[config.mk]
export PLATFORM = asap7
export DESIGN_NAME = bnn_layer_seq
export DESIGN_NICKNAME = d
export VERILOG_FILES = /design/src/rtl/bnn_layer_seq.sv
export SDC_FILE = /design/constraint.sdc
export NUM_CORES = 1
export LEC_CHECK = 0
export BUFFER_PORTS_ARGS = -buffer_cell BUFx4_ASAP7_75t_R
export CAP_MARGIN = 20
export CORE_MARGIN = 1.2
export CORE_UTILIZATION = 30
export CORNER = BC
export DETAILED_ROUTE_END_ITERATION = 10
export PLACE_DENSITY = 0.54
export SETUP_SLACK_MARGIN = 20.0
export SLEW_MARGIN = 15
export SYNTH_ARGS = -nofsm -noshare
export SYNTH_HDL_FRONTEND = slang
export SYNTH_SLANG_ARGS = --single-unit
[constraint.sdc]
# times in ps, capacitances in fF
create_clock -name clk -period 380 [get_ports clk]
set_input_delay 0 -clock clk [delete_from_list [all_inputs] [get_ports clk]]
set_output_delay 0 -clock clk [all_outputs]
set_load 1 [all_outputs]
[src/rtl/bnn_layer_seq.sv]
//==============================================================================
// Module   : bnn_layer_seq
// Purpose  : Pipelined XNOR-popcount binary NN layer with runtime-loadable
//            weights/thresholds and a 2-stage valid/ready datapath.
// Revision : 1.0 - initial release
//==============================================================================
`timescale 1ns/1ps
`default_nettype none

module bnn_layer_seq #(
  parameter int N_IN  = 6,
  parameter int N_NEU = 4,
  parameter int CW    = $clog2(N_IN + 1)
) (
  input  logic                  clk,
  input  logic                  reset,
  input  logic                  cfg_start,
  input  logic                  cfg_valid,
  input  logic [N_IN-1:0]       cfg_data,
  output logic                  cfg_busy,
  output logic                  cfg_done,
  input  logic                  mode,
  input  logic                  in_valid,
  output logic                  in_ready,
  input  logic [N_IN-1:0]       in_data,
  output logic                  out_valid,
  input  logic                  out_ready,
  output logic [N_NEU-1:0]      out_bits,
  output logic [N_NEU*CW-1:0]   out_sums
);

  localparam int              PW        = $clog2(2 * N_NEU);
  localparam logic [PW-1:0]   C_LAST    = PW'(2 * N_NEU - 1);
  localparam logic [CW-1:0]   C_THR_RST = CW'((N_IN + 1) / 2);
  localparam logic [CW:0]     C_NIN     = (CW+1)'(N_IN);

  typedef enum logic [0:0] {
    ST_RUN  = 1'b0,
    ST_LOAD = 1'b1
  } state_t;

  state_t              r_state;
  logic [PW-1:0]       r_ptr;
  logic                r_done;
  logic [N_IN-1:0]     r_weight [N_NEU];
  logic [CW-1:0]       r_thresh [N_NEU];
  logic                r_s1_valid;
  logic [CW-1:0]       r_s1_sum [N_NEU];

  logic                w_adv1;
  logic                w_adv2;
  logic                w_in_fire;
  logic                w_cfg_go;

  function automatic logic [CW-1:0] f_popcnt(input logic [N_IN-1:0] v);
    logic [CW-1:0] c;
    c = '0;
    for (int i = 0; i < N_IN; i++) c = c + CW'(v[i]);
    return c;
  endfunction

  function automatic logic f_act(input logic [CW-1:0] sum, input logic [CW-1:0] thr,
                                 input logic m);
    if (m) return ({sum, 1'b0} >= C_NIN);
    return (sum >= thr);
  endfunction

  assign w_adv2    = !out_valid | out_ready;
  assign w_adv1    = !r_s1_valid | w_adv2;
  assign in_ready  = (r_state == ST_RUN) & w_adv1;
  assign w_in_fire = in_valid & in_ready;
  // A vector entering stage 1 this very cycle also counts as in flight.
  assign w_cfg_go  = cfg_start & !r_s1_valid & !out_valid & !w_in_fire;

  assign cfg_busy  = (r_state == ST_LOAD);
  assign cfg_done  = r_done;

  always_ff @(posedge clk or posedge reset) begin
    if (reset) begin
      r_state <= ST_RUN;
      r_ptr   <= '0;
      r_done  <= 1'b0;
      for (int k = 0; k < N_NEU; k++) begin
        r_weight[k] <= '0;
        r_thresh[k] <= C_THR_RST;
      end
    end else begin
      r_done <= 1'b0;
      case (r_state)
        ST_RUN: begin
          if (w_cfg_go) begin
            r_state <= ST_LOAD;
            r_ptr   <= '0;
          end
        end
        ST_LOAD: begin
          if (cfg_start) begin
            r_ptr <= '0;
          end else if (cfg_valid) begin
            for (int k = 0; k < N_NEU; k++) begin
              if (r_ptr == PW'(k))         r_weight[k] <= cfg_data;
              if (r_ptr == PW'(N_NEU + k)) r_thresh[k] <= cfg_data[CW-1:0];
            end
            if (r_ptr == C_LAST) begin
              r_state <= ST_RUN;
              r_ptr   <= '0;
              r_done  <= 1'b1;
            end else begin
              r_ptr <= r_ptr + PW'(1);
            end
          end
        end
        default: r_state <= ST_RUN;
      endcase
    end
  end

  always_ff @(posedge clk or posedge reset) begin
    if (reset) begin
      r_s1_valid <= 1'b0;
      out_valid  <= 1'b0;
      out_bits   <= '0;
      out_sums   <= '0;
      for (int k = 0; k < N_NEU; k++) r_s1_sum[k] <= '0;
    end else begin
      if (w_adv1) begin
        r_s1_valid <= w_in_fire;
        if (w_in_fire) begin
          for (int k = 0; k < N_NEU; k++)
            r_s1_sum[k] <= f_popcnt(~(in_data ^ r_weight[k]));
        end
      end
      if (w_adv2) begin
        out_valid <= r_s1_valid;
        if (r_s1_valid) begin
          for (int k = 0; k < N_NEU; k++) begin
            out_sums[k*CW +: CW] <= r_s1_sum[k];
            out_bits[k]          <= f_act(r_s1_sum[k], r_thresh[k], mode);
          end
        end
      end
    end
  end

endmodule

`default_nettype wire
==> impl_metrics.json, run 1 <==
{
  "synthXorXnorAreaFrac": 0.0752,
  "worstSetupStartpointType": "flip-flop",
  "clk_pin_slew_ps": 19,
  "ant_nets": 0,
  "ys_types": 32,
  "final.setup.tns_ps": 0,
  "synth_area_um2": 57.6,
  "synthCells": 387,
  "slowest_delay_ps": 48,
  "post-route-min-period_ps": 265,
  "tightestPinTransition_ps": 202,
  "core_area_um2": 186,
  "finalNonFillerCells": 635,
  "irDropWorstVdd_v": 0.00424,
  "synth_comb_area_leader": "compound AO/OA/AOI/OAI gates",
  "hold_class": "input pin to async pin",
  "slew_headroom": 0.369,
  "slowest_stage": "DFFASRHQNx1",
  "ys_seq_area_frac": 0.467,
  "drt_pass1_iterations": 4,
  "final_core_util": 0.381,
  "vias": 3693,
  "dieArea_um2": 264,
  "synth.largest_area_cell": "DFFASRHQNx1",
  "detail_route.wl_per_cell_um": 1.74,
  "rows": 50,
  "slew_violations": 0,
  "crit_family": "adder cells",
  "drc": 0,
  "synth-simple-area-share": 0.165,
  "p_leak_nw": 36.5,
  "worst-path-buf-inv": 1,
  "drive_gt1_frac": 0.407,
  "globalRouteOverflowTotal": 0,
  "async_reset_ff_frac": 1.00,
  "synth_ff_type": "DFFASRHQNx1",
  "cts-buffers-inserted": 9,
  "viasPerCell": 5.82,
  "cts_setup_buffers": 0,
  "grt_max_degree": 55,
  "drv_cap": 0,
  "grt_pass1_vias": 3532,
  "finalHoldViolCount": 0,
  "finish.instance_area_um2": 70.9,
  "routabilityCongestion": 0.525,
  "ys_top_cells_by_area": "DFFASRHQNx1, OA21x2, XOR2x2",
  "cp.required_ps": 415,
  "die_h_um": 16.3,
  "grt_pass1_wl_um": 1800,
  "fmax_mhz": 3780,
  "yosysMostFrequentCell": "DFFASRHQNx1",
  "nets": 561,
  "critical_path_arrival_ps": 300,
  "drtIter0Drc": 77,
  "yosysWarnings": 1,
  "cts_tree": "done",
  "clock-root-buffer": "BUFx4",
  "track_usage": 0.0543,
  "syn_to_final_growth_pct": 23.1,
  "power.density_mw_per_mm2": 24300,
  "start_util": 0.310,
  "worstSetupPathType": "flip-flop to flip-flop",
  "num_io_pins": 39,
  "cts_buffer_depth": 2,
  "routed_wirelength_um": 1110,
  "synthAdderAreaFrac": 0.0425,
  "htreeDepth": 3,
  "rsz0062_at_grt": "no",
  "cts.sinks": 71,
  "synth_compound_area_frac": 0.176,
  "clk_latency_ps": 48,
  "portBuffers": 38,
  "crit_path_end_kind": "flip-flop",
  "status": "finished, final reports clean",
  "die_w_um": 16.3,
  "ys_ff_latch": 71,
  "setup_viol_count_final": 0,
  "dpl.cell_count": 580,
  "fin_crit_sh": 0.697,
  "dp_hpwl_um": 790,
  "final.setup_skew_ps": 3.09,
  "place_area_um2": 66.1,
  "synth_top_cell_area_share": 0.467,
  "ys_top_cells_by_count": "DFFASRHQNx1, OA21x2, INVx1",
  "path_cells": "XOR2x2 > FAx1 > INVx1 > FAx1 > NOR2x1 > FAx1 > NAND2x1 > OA21x2",
  "avgSynthCellArea_um2": 0.149,
  "diodes": 0,
  "cpMostUsedCell": "FAx1",
  "cts_resized": 0,
  "path_max_fanout": 2
}
path summary, 6_finish.rpt:
| path | startpoint | end | slack [ps] | cells past startpoint |
|---|---|---|---|---|
| min reg2reg | r_s1_sum[7] | r_s1_sum[7] | 48 | 1 |
| min | reset | out_sums[11] | 6 | 3 |
| max | r_weight[18] | r_s1_sum[10] | 115 | 8 |
| max reg2reg | r_weight[18] | r_s1_sum[10] | 115 | 8 |
| max in group asynchronous | reset | r_weight[23] | 290 | 4 |
| min in group clk | in_data[2] | r_s1_sum[9] | 6 | 5 |
per-stage QoR:
step	power, W	setup slack, ps	hold WS, ps
after detailed placement	0.00153	115	13.8
after CTS	0.00174	112	0.00253
after floorplan	0.00140	126	-4.34
final	0.00172	115	5.88
after global placement	0.00151	121	13.5
after global routing	0.00180	100	4.48
layer usage:
layer / global-route usage / part of all wire / wire [um] / vias up
M5: 0.0143 / 0.022 / 24 / 0
M1: - / - / - / 1445
M3: 0.104 / 0.48 / 531 / 149
M4: 0.0188 / 0.075 / 83 / 21
M2: 0.128 / 0.42 / 468 / 2078
M7: 0 / 0 / 0 / -
M6: 0 / 0 / 0 / 0
cells by family after synthesis:
kind of cell,count (synthesis)
simple gates,103
compound gates,94
buf+inv,79
flops,71
xor+xnor,27
fa+ha+maj,12
other cells,1
registers in the layout, indices dropped and copies added, names as in the netlist:
signal and flops:
cfg_done 1, out_bits 4, out_valid 1, r_ptr 3, r_s1_sum 12, r_s1_valid 1
r_weight 24, cfg_busy 1, out_sums 12, r_thresh 12
power breakdown:
part / leakage, nW / switching (W) / internal (W) / total, W
Sequential: 8.50 / 0.000116 / 0.000475 / 0.000591
Clock: 1.33 / 0.000112 / 0.0000872 / 0.000199
Combinational: 26.7 / 0.000415 / 0.000519 / 0.000934
Total: 36.5 / 0.000643 / 0.00108 / 0.00172
worst reg2reg max path: cells and delay by family, from the launching register on:
kind            cells  stage delay, ps
compound gates      1              17
xor+xnor            1              30
fa+ha+maj           3             107
buf+inv             1              14
flops               1              48
simple gates        2              37
timing repair:
| action | in CTS | in global routing |
|---|---|---|
| endpoints found under the setup margin | 0 | 0 |
| hold buffers | 38 | 1 |
| endpoints found under the hold margin | 46 | 4 |
cell usage in the layout, fill, tap and decap left out, drive strengths merged:
| master | synthesis | final |
|---|---|---|
| DFFASRHQN | 71 | 71 |
| OA22 | 3 | 3 |
| AND3 | 1 | 1 |
| OAI21 | 6 | 6 |
| AND4 | 1 | 1 |
| XNOR2 | 4 | 4 |
| OR5 | 4 | 4 |
| CKINVDC | 0 | 1 |
| OR4 | 9 | 9 |
| AO21 | 6 | 6 |
| FA | 12 | 12 |
| INV | 63 | 67 |
| BUF | 16 | 89 |
| OA211 | 5 | 5 |
| AO22 | 1 | 1 |
| AND2 | 12 | 12 |
| OAI22 | 2 | 2 |
| XOR2 | 23 | 23 |
| NOR2 | 11 | 11 |
| AOI21 | 6 | 6 |
| TIEHI | 1 | 71 |
| OA222 | 1 | 1 |
| NAND3 | 2 | 2 |
| OR3 | 22 | 22 |
| NAND2 | 33 | 33 |
| OA33 | 1 | 1 |
| OR2 | 8 | 8 |
| OA21 | 63 | 63 |
layout make-up:
class / count / area, um2
Inverter: 63 / 2.80
Tie cell: 71 / 3.11
Clock inverter: 5 / 0.685
Tap cell: 100 / 2.92
Fill cell: 932 / 115
Multi-Input combinational cell: 236 / 26.4
Clock buffer: 11 / 1.22
Sequential cell: 71 / 26.9
Timing Repair Buffer: 78 / 6.81
Note: power is estimated with default switching activity, not from simulation.
==> run 2: changes to the inputs <==
--- a/config.mk
+++ b/config.mk
@@ -5,6 +5,7 @@
 export SDC_FILE = /design/constraint.sdc
 export NUM_CORES = 1
 export LEC_CHECK = 0
+export ABC_AREA = 1
 export BUFFER_PORTS_ARGS = -buffer_cell BUFx4_ASAP7_75t_R
 export CAP_MARGIN = 20
 export CORE_MARGIN = 1.2
==> constraint.sdc (replaced) <==
# times in ps, capacitances in fF
create_clock -name clk -period 250 [get_ports clk]
set_input_delay 0 -clock clk [delete_from_list [all_inputs] [get_ports clk]]
set_output_delay 0 -clock clk [all_outputs]
set_load 1 [all_outputs]
==> impl_metrics.json, run 2 <==
{
  "status": "finished with violations",
  "violations": "negative setup slack",
  "setup_ws_ps": -1.73,
  "synth-simple-area-share": 0.127,
  "worstSetupPathType": "flip-flop to flip-flop",
  "hold_class": "input pin to flip-flop",
  "diodes": 0,
  "worstSetupStartpointType": "flip-flop",
  "drv_cap": 0,
  "num_io_pins": 39,
  "setup_viol_count_final": 2,
  "rsz0062_at_grt": "yes",
  "cts.sinks": 71,
  "die_h_um": 16.3,
  "ys_seq_area_frac": 0.464,
  "yosysMostFrequentCell": "DFFASRHQNx1",
  "synthCells": 386,
  "cts_resized": 0,
  "synth_top_cell_area_share": 0.464,
  "crit_end": "r_s1_sum[1]",
  "vias": 3720,
  "pre_cts_ws_ps": -1.95,
  "ys_ff_latch": 71,
  "slew_headroom": 0.568,
  "slew_violations": 0,
  "rows": 50,
  "slowest_delay_ps": 46,
  "htreeDepth": 3,
  "start_util": 0.311,
  "die_w_um": 16.3,
  "path_cells": "XOR2x2 > FAx1 > INVx1 > FAx1 > INVx1 > AND2x2 > FAx1 > NOR2x1 > AO21x2",
  "syn_to_final_growth_pct": 25.2,
  "grt_pass1_vias": 3557,
  "grt_pass1_wl_um": 1790,
  "routabilityCongestion": 0.539,
  "whs_ps": 1.98,
  "post-route-min-period_ps": 252,
  "slowest_stage": "DFFASRHQNx1",
  "cts-buffers-inserted": 9,
  "cp.required_ps": 284,
  "ant_nets": 0,
  "route.m3.wl_um": 533,
  "ys_top_cells_by_area": "DFFASRHQNx1, XOR2x2, AO21x1",
  "crit_cells": 9,
  "synth.largest_area_cell": "DFFASRHQNx1",
  "critical_path_arrival_ps": 286,
  "globalRouteOverflowTotal": 0,
  "final.setup.tns_ps": -2.32,
  "r2r_cells": 9,
  "synth_comb_area_leader": "compound AO/OA/AOI/OAI gates",
  "viasPerCell": 5.71,
  "final.setup_skew_ps": 2.65,
  "irDropWorstVdd_v": 0.00715,
  "ys_types": 28,
  "tightestPinTransition_ps": 138,
  "wl_m4_um": 69,
  "synthAdderAreaFrac": 0.0422,
  "largest_reg_flops": 24,
  "track_usage": 0.0530,
  "place_area_um2": 68.3,
  "grt_max_degree": 35,
  "async_reset_ff_frac": 1.00,
  "detail_route.wl_per_cell_um": 1.64,
  "clock-root-buffer": "BUFx4",
  "reg2reg_setup_slack_ps": -2,
  "dp_hpwl_um": 819,
  "routed_wirelength_um": 1070,
  "synth_ff_type": "DFFASRHQNx1",
  "hold_start": "out_ready",
  "fin_crit_sh": 1.01,
  "portBuffers": 38,
  "power.density_mw_per_mm2": 37500,
  "synthXorXnorAreaFrac": 0.0774,
  "p_leak_nw": 35.8,
  "cpMostUsedCell": "FAx1",
  "timing.rr.start": "r_weight[1]",
  "wl_m2_um": 441,
  "drt_pass1_iterations": 2,
  "avgSynthCellArea_um2": 0.150,
  "fmax_mhz": 3970,
  "synth_compound_area_frac": 0.222,
  "worst-path-buf-inv": 2,
  "cts_buffer_depth": 2,
  "finalHoldViolCount": 0,
  "drive_gt1_frac": 0.308,
  "crit_family": "adder cells",
  "layout_common_cells": "DFFASRHQNx1, TIEHIx1, INVx1",
  "finish.instance_area_um2": 72.6,
  "cts_tree": "done",
  "core_area_um2": 187,
  "startpoint": "r_weight[1]",
  "dieArea_um2": 266,
  "clk_pin_slew_ps": 17,
  "drc": 0,
  "path_max_fanout": 2,
  "yosysWarnings": 1,
  "nets": 579,
  "top_register": "r_weight",
  "ys_top_cells_by_count": "DFFASRHQNx1, INVx1, AO21x1",
  "drtIter0Drc": 53,
  "synth_area_um2": 58.0,
  "crit_path_end_kind": "flip-flop",
  "clk_latency_ps": 47,
  "r2r_end": "r_s1_sum[1]"
}
[run 2: changes by cell type in the layout (fill, tap and decap cells not counted), sizes merged, moves of 5 or more]
cell	delta
AOI21	+12
OA211	-5
NOR2	+31
OR3	-22
OA21	-54
XOR2	+5
AO21	+43
OR2	-8
OR4	-9
NAND2	-12
OAI21	+29
BUF	+14
[run 2: routing by layer]
| layer | share of wire | vias up | GRT usage |
|---|---|---|---|
| M1 | - | 1448 | - |
| M2 | 0.41 | 2117 | 0.122 |
| M3 | 0.50 | 128 | 0.105 |
| M4 | 0.064 | 27 | 0.0216 |
| M5 | 0.025 | 0 | 0.0114 |
| M6 | 0 | 0 | 0 |
| M7 | 0 | - | 0 |
[run 2: metrics by stage]
step / util / std cells / power [W]
2_1_floorplan: - / 456 / 0.00206
3_3_place_gp: 0.366 / 600 / 0.00233
3_5_place_dp: 0.366 / 600 / 0.00235
4_1_cts: 0.388 / 649 / 0.00269
5_1_grt: 0.389 / 652 / 0.00284
6_report: 0.389 / 652 / 0.00272
[run 2: worst min-delay path by stage]
stage	endpoint	slack [ps]	cells after the start
final	r_s1_valid	2	5
after global routing	r_s1_valid	0.4	5
after CTS	r_s1_valid	0.7	5
after detailed placement	r_weight[15]	23	3
after global placement	r_weight[15]	23	3
after floorplan	out_bits[0]	1	2
[run 2: power breakdown]
part           total, W  internal [W]  switching (W)
logic           0.00161      0.000877       0.000734
registers      0.000824      0.000673       0.000151
clock network  0.000286      0.000133       0.000152
[run 2: cell type report]
type                    instances  area, um2
clock buffers                  13       1.37
clock inverters                 2      0.190
fillers                       918        114
inverters                      66       3.02
multi-input cells             239       27.1
flip-flops and latches         71       26.9
well taps                     100       2.92
tie cells                      71       3.11
repair buffers                 90       7.96
[run 2: worst reg2reg max path, stage delays in order (launching register included)]
cell	delay, ps
DFFASRHQNx1	46
XOR2x2	30
FAx1	30
INVx1	14
FAx1	31
INVx1	12
AND2x2	19
FAx1	35
NOR2x1	11
AO21x2	14
[run 2: cell families (layout without fill, tap and decap cells)]
family          Yosys count  count (layout)
simple gates             78              78
compound gates          121             121
fa+ha+maj                12              12
buf+inv                  75             171
xor+xnor                 28              28
other cells               1              71
flops                    71              71
[run 2: what timing repair did]
item / 4_1_cts / 5_1_grt
endpoints found under the setup margin: 8 / 12
hold buffers: 32 / 0
setup buffers: 2 / 3
pin swaps: 14 / 12
endpoints found under the hold margin: 70 / 0
==> run 3: changes to the inputs <==
--- a/config.mk
+++ b/config.mk
@@ -12,7 +12,7 @@
 export CORE_UTILIZATION = 30
 export CORNER = BC
 export DETAILED_ROUTE_END_ITERATION = 10
-export PLACE_DENSITY = 0.54
+export PLACE_DENSITY = 0.56
 export SETUP_SLACK_MARGIN = 20.0
 export SLEW_MARGIN = 15
 export SYNTH_ARGS = -nofsm -noshare
==> constraint.sdc (replaced) <==
# times in ps, capacitances in fF
create_clock -name clk -period 230 [get_ports clk]
set_input_delay 0 -clock clk [delete_from_list [all_inputs] [get_ports clk]]
set_output_delay 0 -clock clk [all_outputs]
set_load 1 [all_outputs]
==> impl_metrics.json, run 3 (same netlist as run 2, synthesis figures left out) <==
{
  "fillers": 942,
  "vias": 3742,
  "routed_wirelength_um": 1060,
  "finalHoldViolCount": 0,
  "start_util": 0.311,
  "slew_violations": 0,
  "dieArea_um2": 266,
  "core_area_um2": 187,
  "htreeDepth": 3,
  "nets": 585,
  "multi_input_comb_area_um2": 27.1,
  "final.setup_skew_ps": 2.92,
  "clock-root-buffer": "BUFx4",
  "ant_nets": 0,
  "dpl.cell_count": 601,
  "drv_cap": 0,
  "path_max_fanout": 2,
  "drt_pass1_iterations": 4,
  "routabilityCongestion": 0.543,
  "drc": 0,
  "cts_resized": 0,
  "drtIter0Drc": 65,
  "die_w_um": 16.3,
  "rsz0062_at_grt": "yes",
  "cts.sinks": 71,
  "tightestPinTransition_ps": 141,
  "globalRouteOverflowTotal": 0,
  "hold_class": "input pin to flip-flop",
  "largest_reg_flops": 24,
  "fmax_mhz": 4000,
  "worstSetupPathType": "flip-flop to flip-flop",
  "post-route-min-period_ps": 250,
  "worstSetupStartpointType": "flip-flop",
  "p_leak_nw": 37.3,
  "power.density_mw_per_mm2": 40500,
  "irDropWorstVdd_v": 0.00782,
  "cts_tree": "done",
  "crit_path_end_kind": "flip-flop",
  "die_h_um": 16.3,
  "detail_route.wl_per_cell_um": 1.62,
  "rows": 50,
  "layout_common_cells": "DFFASRHQNx1, TIEHIx1, INVx1",
  "whs_ps": 4.20,
  "viasPerCell": 5.70,
  "critical_path_arrival_ps": 284,
  "clk_pin_slew_ps": 16,
  "num_io_pins": 39,
  "setup_viol_count_final": 9,
  "cts_buffer_depth": 2,
  "finalNonFillerCells": 657,
  "status": "finished with violations",
  "top_register": "r_weight",
  "drive_gt1_frac": 0.314,
  "diodes": 0,
  "fin_crit_sh": 1.09,
  "clk_latency_ps": 47,
  "grt_pass1_wl_um": 1730,
  "cts-buffers-inserted": 9,
  "setup_ws_ps": -20.0,
  "syn_to_final_growth_pct": 26.6,
  "pre_cts_ws_ps": -21.6,
  "portBuffers": 38,
  "track_usage": 0.0521,
  "grt_max_degree": 38,
  "cp.required_ps": 264,
  "grt_pass1_vias": 3460,
  "violations": "negative setup slack",
  "slew_headroom": 0.559,
  "seq_area_um2": 26.9,
  "dp_hpwl_um": 812
}
-- run 3: changes by cell type in the layout (fill, tap and decap cells not counted), sizes merged --
| cell | before | now |
|---|---|---|
| BUF | 103 | 108 |
-- run 3: repair_timing --
item	CTS	global route
endpoints found under the setup margin	12	16
setup buffers	2	10
pin swaps	14	9
hold buffers	30	0
hold endpoints to repair	75	0
-- run 3: critical path, stage by stage, from the launching register on --
cell         delay [ps]
DFFASRHQNx1          45
XOR2x2               30
FAx1                 30
INVx1                14
FAx1                 30
INVx1                12
AND2x2               19
FAx1                 33
NOR2x1               11
AO21x1               13
-- run 3: worst paths after layout --
| check | end | start | slack, ps | cells past startpoint |
|---|---|---|---|---|
| hold / removal | r_ptr[1] | cfg_start | 4 | 7 |
| setup reg to reg | r_s1_sum[10] | r_weight[19] | -20 | 9 |
| setup / recovery | r_s1_sum[10] | r_weight[19] | -20 | 9 |
| min in group asynchronous | out_sums[10] | reset | 5 | 4 |
| max in group asynchronous | r_ptr[1] | reset | 149 | 5 |
| hold reg to reg | r_weight[5] | r_weight[5] | 41 | 1 |
-- run 3: cell type report --
type,instances,share of cell area
tap,100,0.0397
clock inverter,2,0.00238
sequential,71,0.367
tie,71,0.0423
multi-input combinational,239,0.370
timing repair buffer,96,0.118
clock buffer,12,0.0205
inverter,66,0.0411
-- run 3: per-layer routing --
layer	vias to the layer above	GRT usage	routed length (um)
M2	2127	0.119	439
M3	131	0.0999	516
M7	-	0	0
M4	26	0.0233	81
M6	0	0	0
M5	0	0.0130	27
M1	1458	-	-
-- run 3: power by group --
group | internal [W] | switching [W] | total [W]
combinational | 0.000953 | 0.000799 | 0.00175
sequential | 0.000732 | 0.000162 | 0.000894
clock | 0.000167 | 0.000164 | 0.000331
total | 0.00185 | 0.00112 | 0.00298
-- run 3: stage by stage --
step | TNS, ps | util | area (um2) | total power (W)
after CTS | -98.3 | 0.389 | 72.5 | 0.00298
after floorplan | -43.1 | - | 61.0 | 0.00224
final | -84.4 | 0.393 | 73.4 | 0.00298
after global placement | -57.5 | 0.367 | 68.5 | 0.00257
after global routing | -192 | 0.393 | 73.4 | 0.00310
after detailed placement | -75.3 | 0.367 | 68.5 | 0.00259
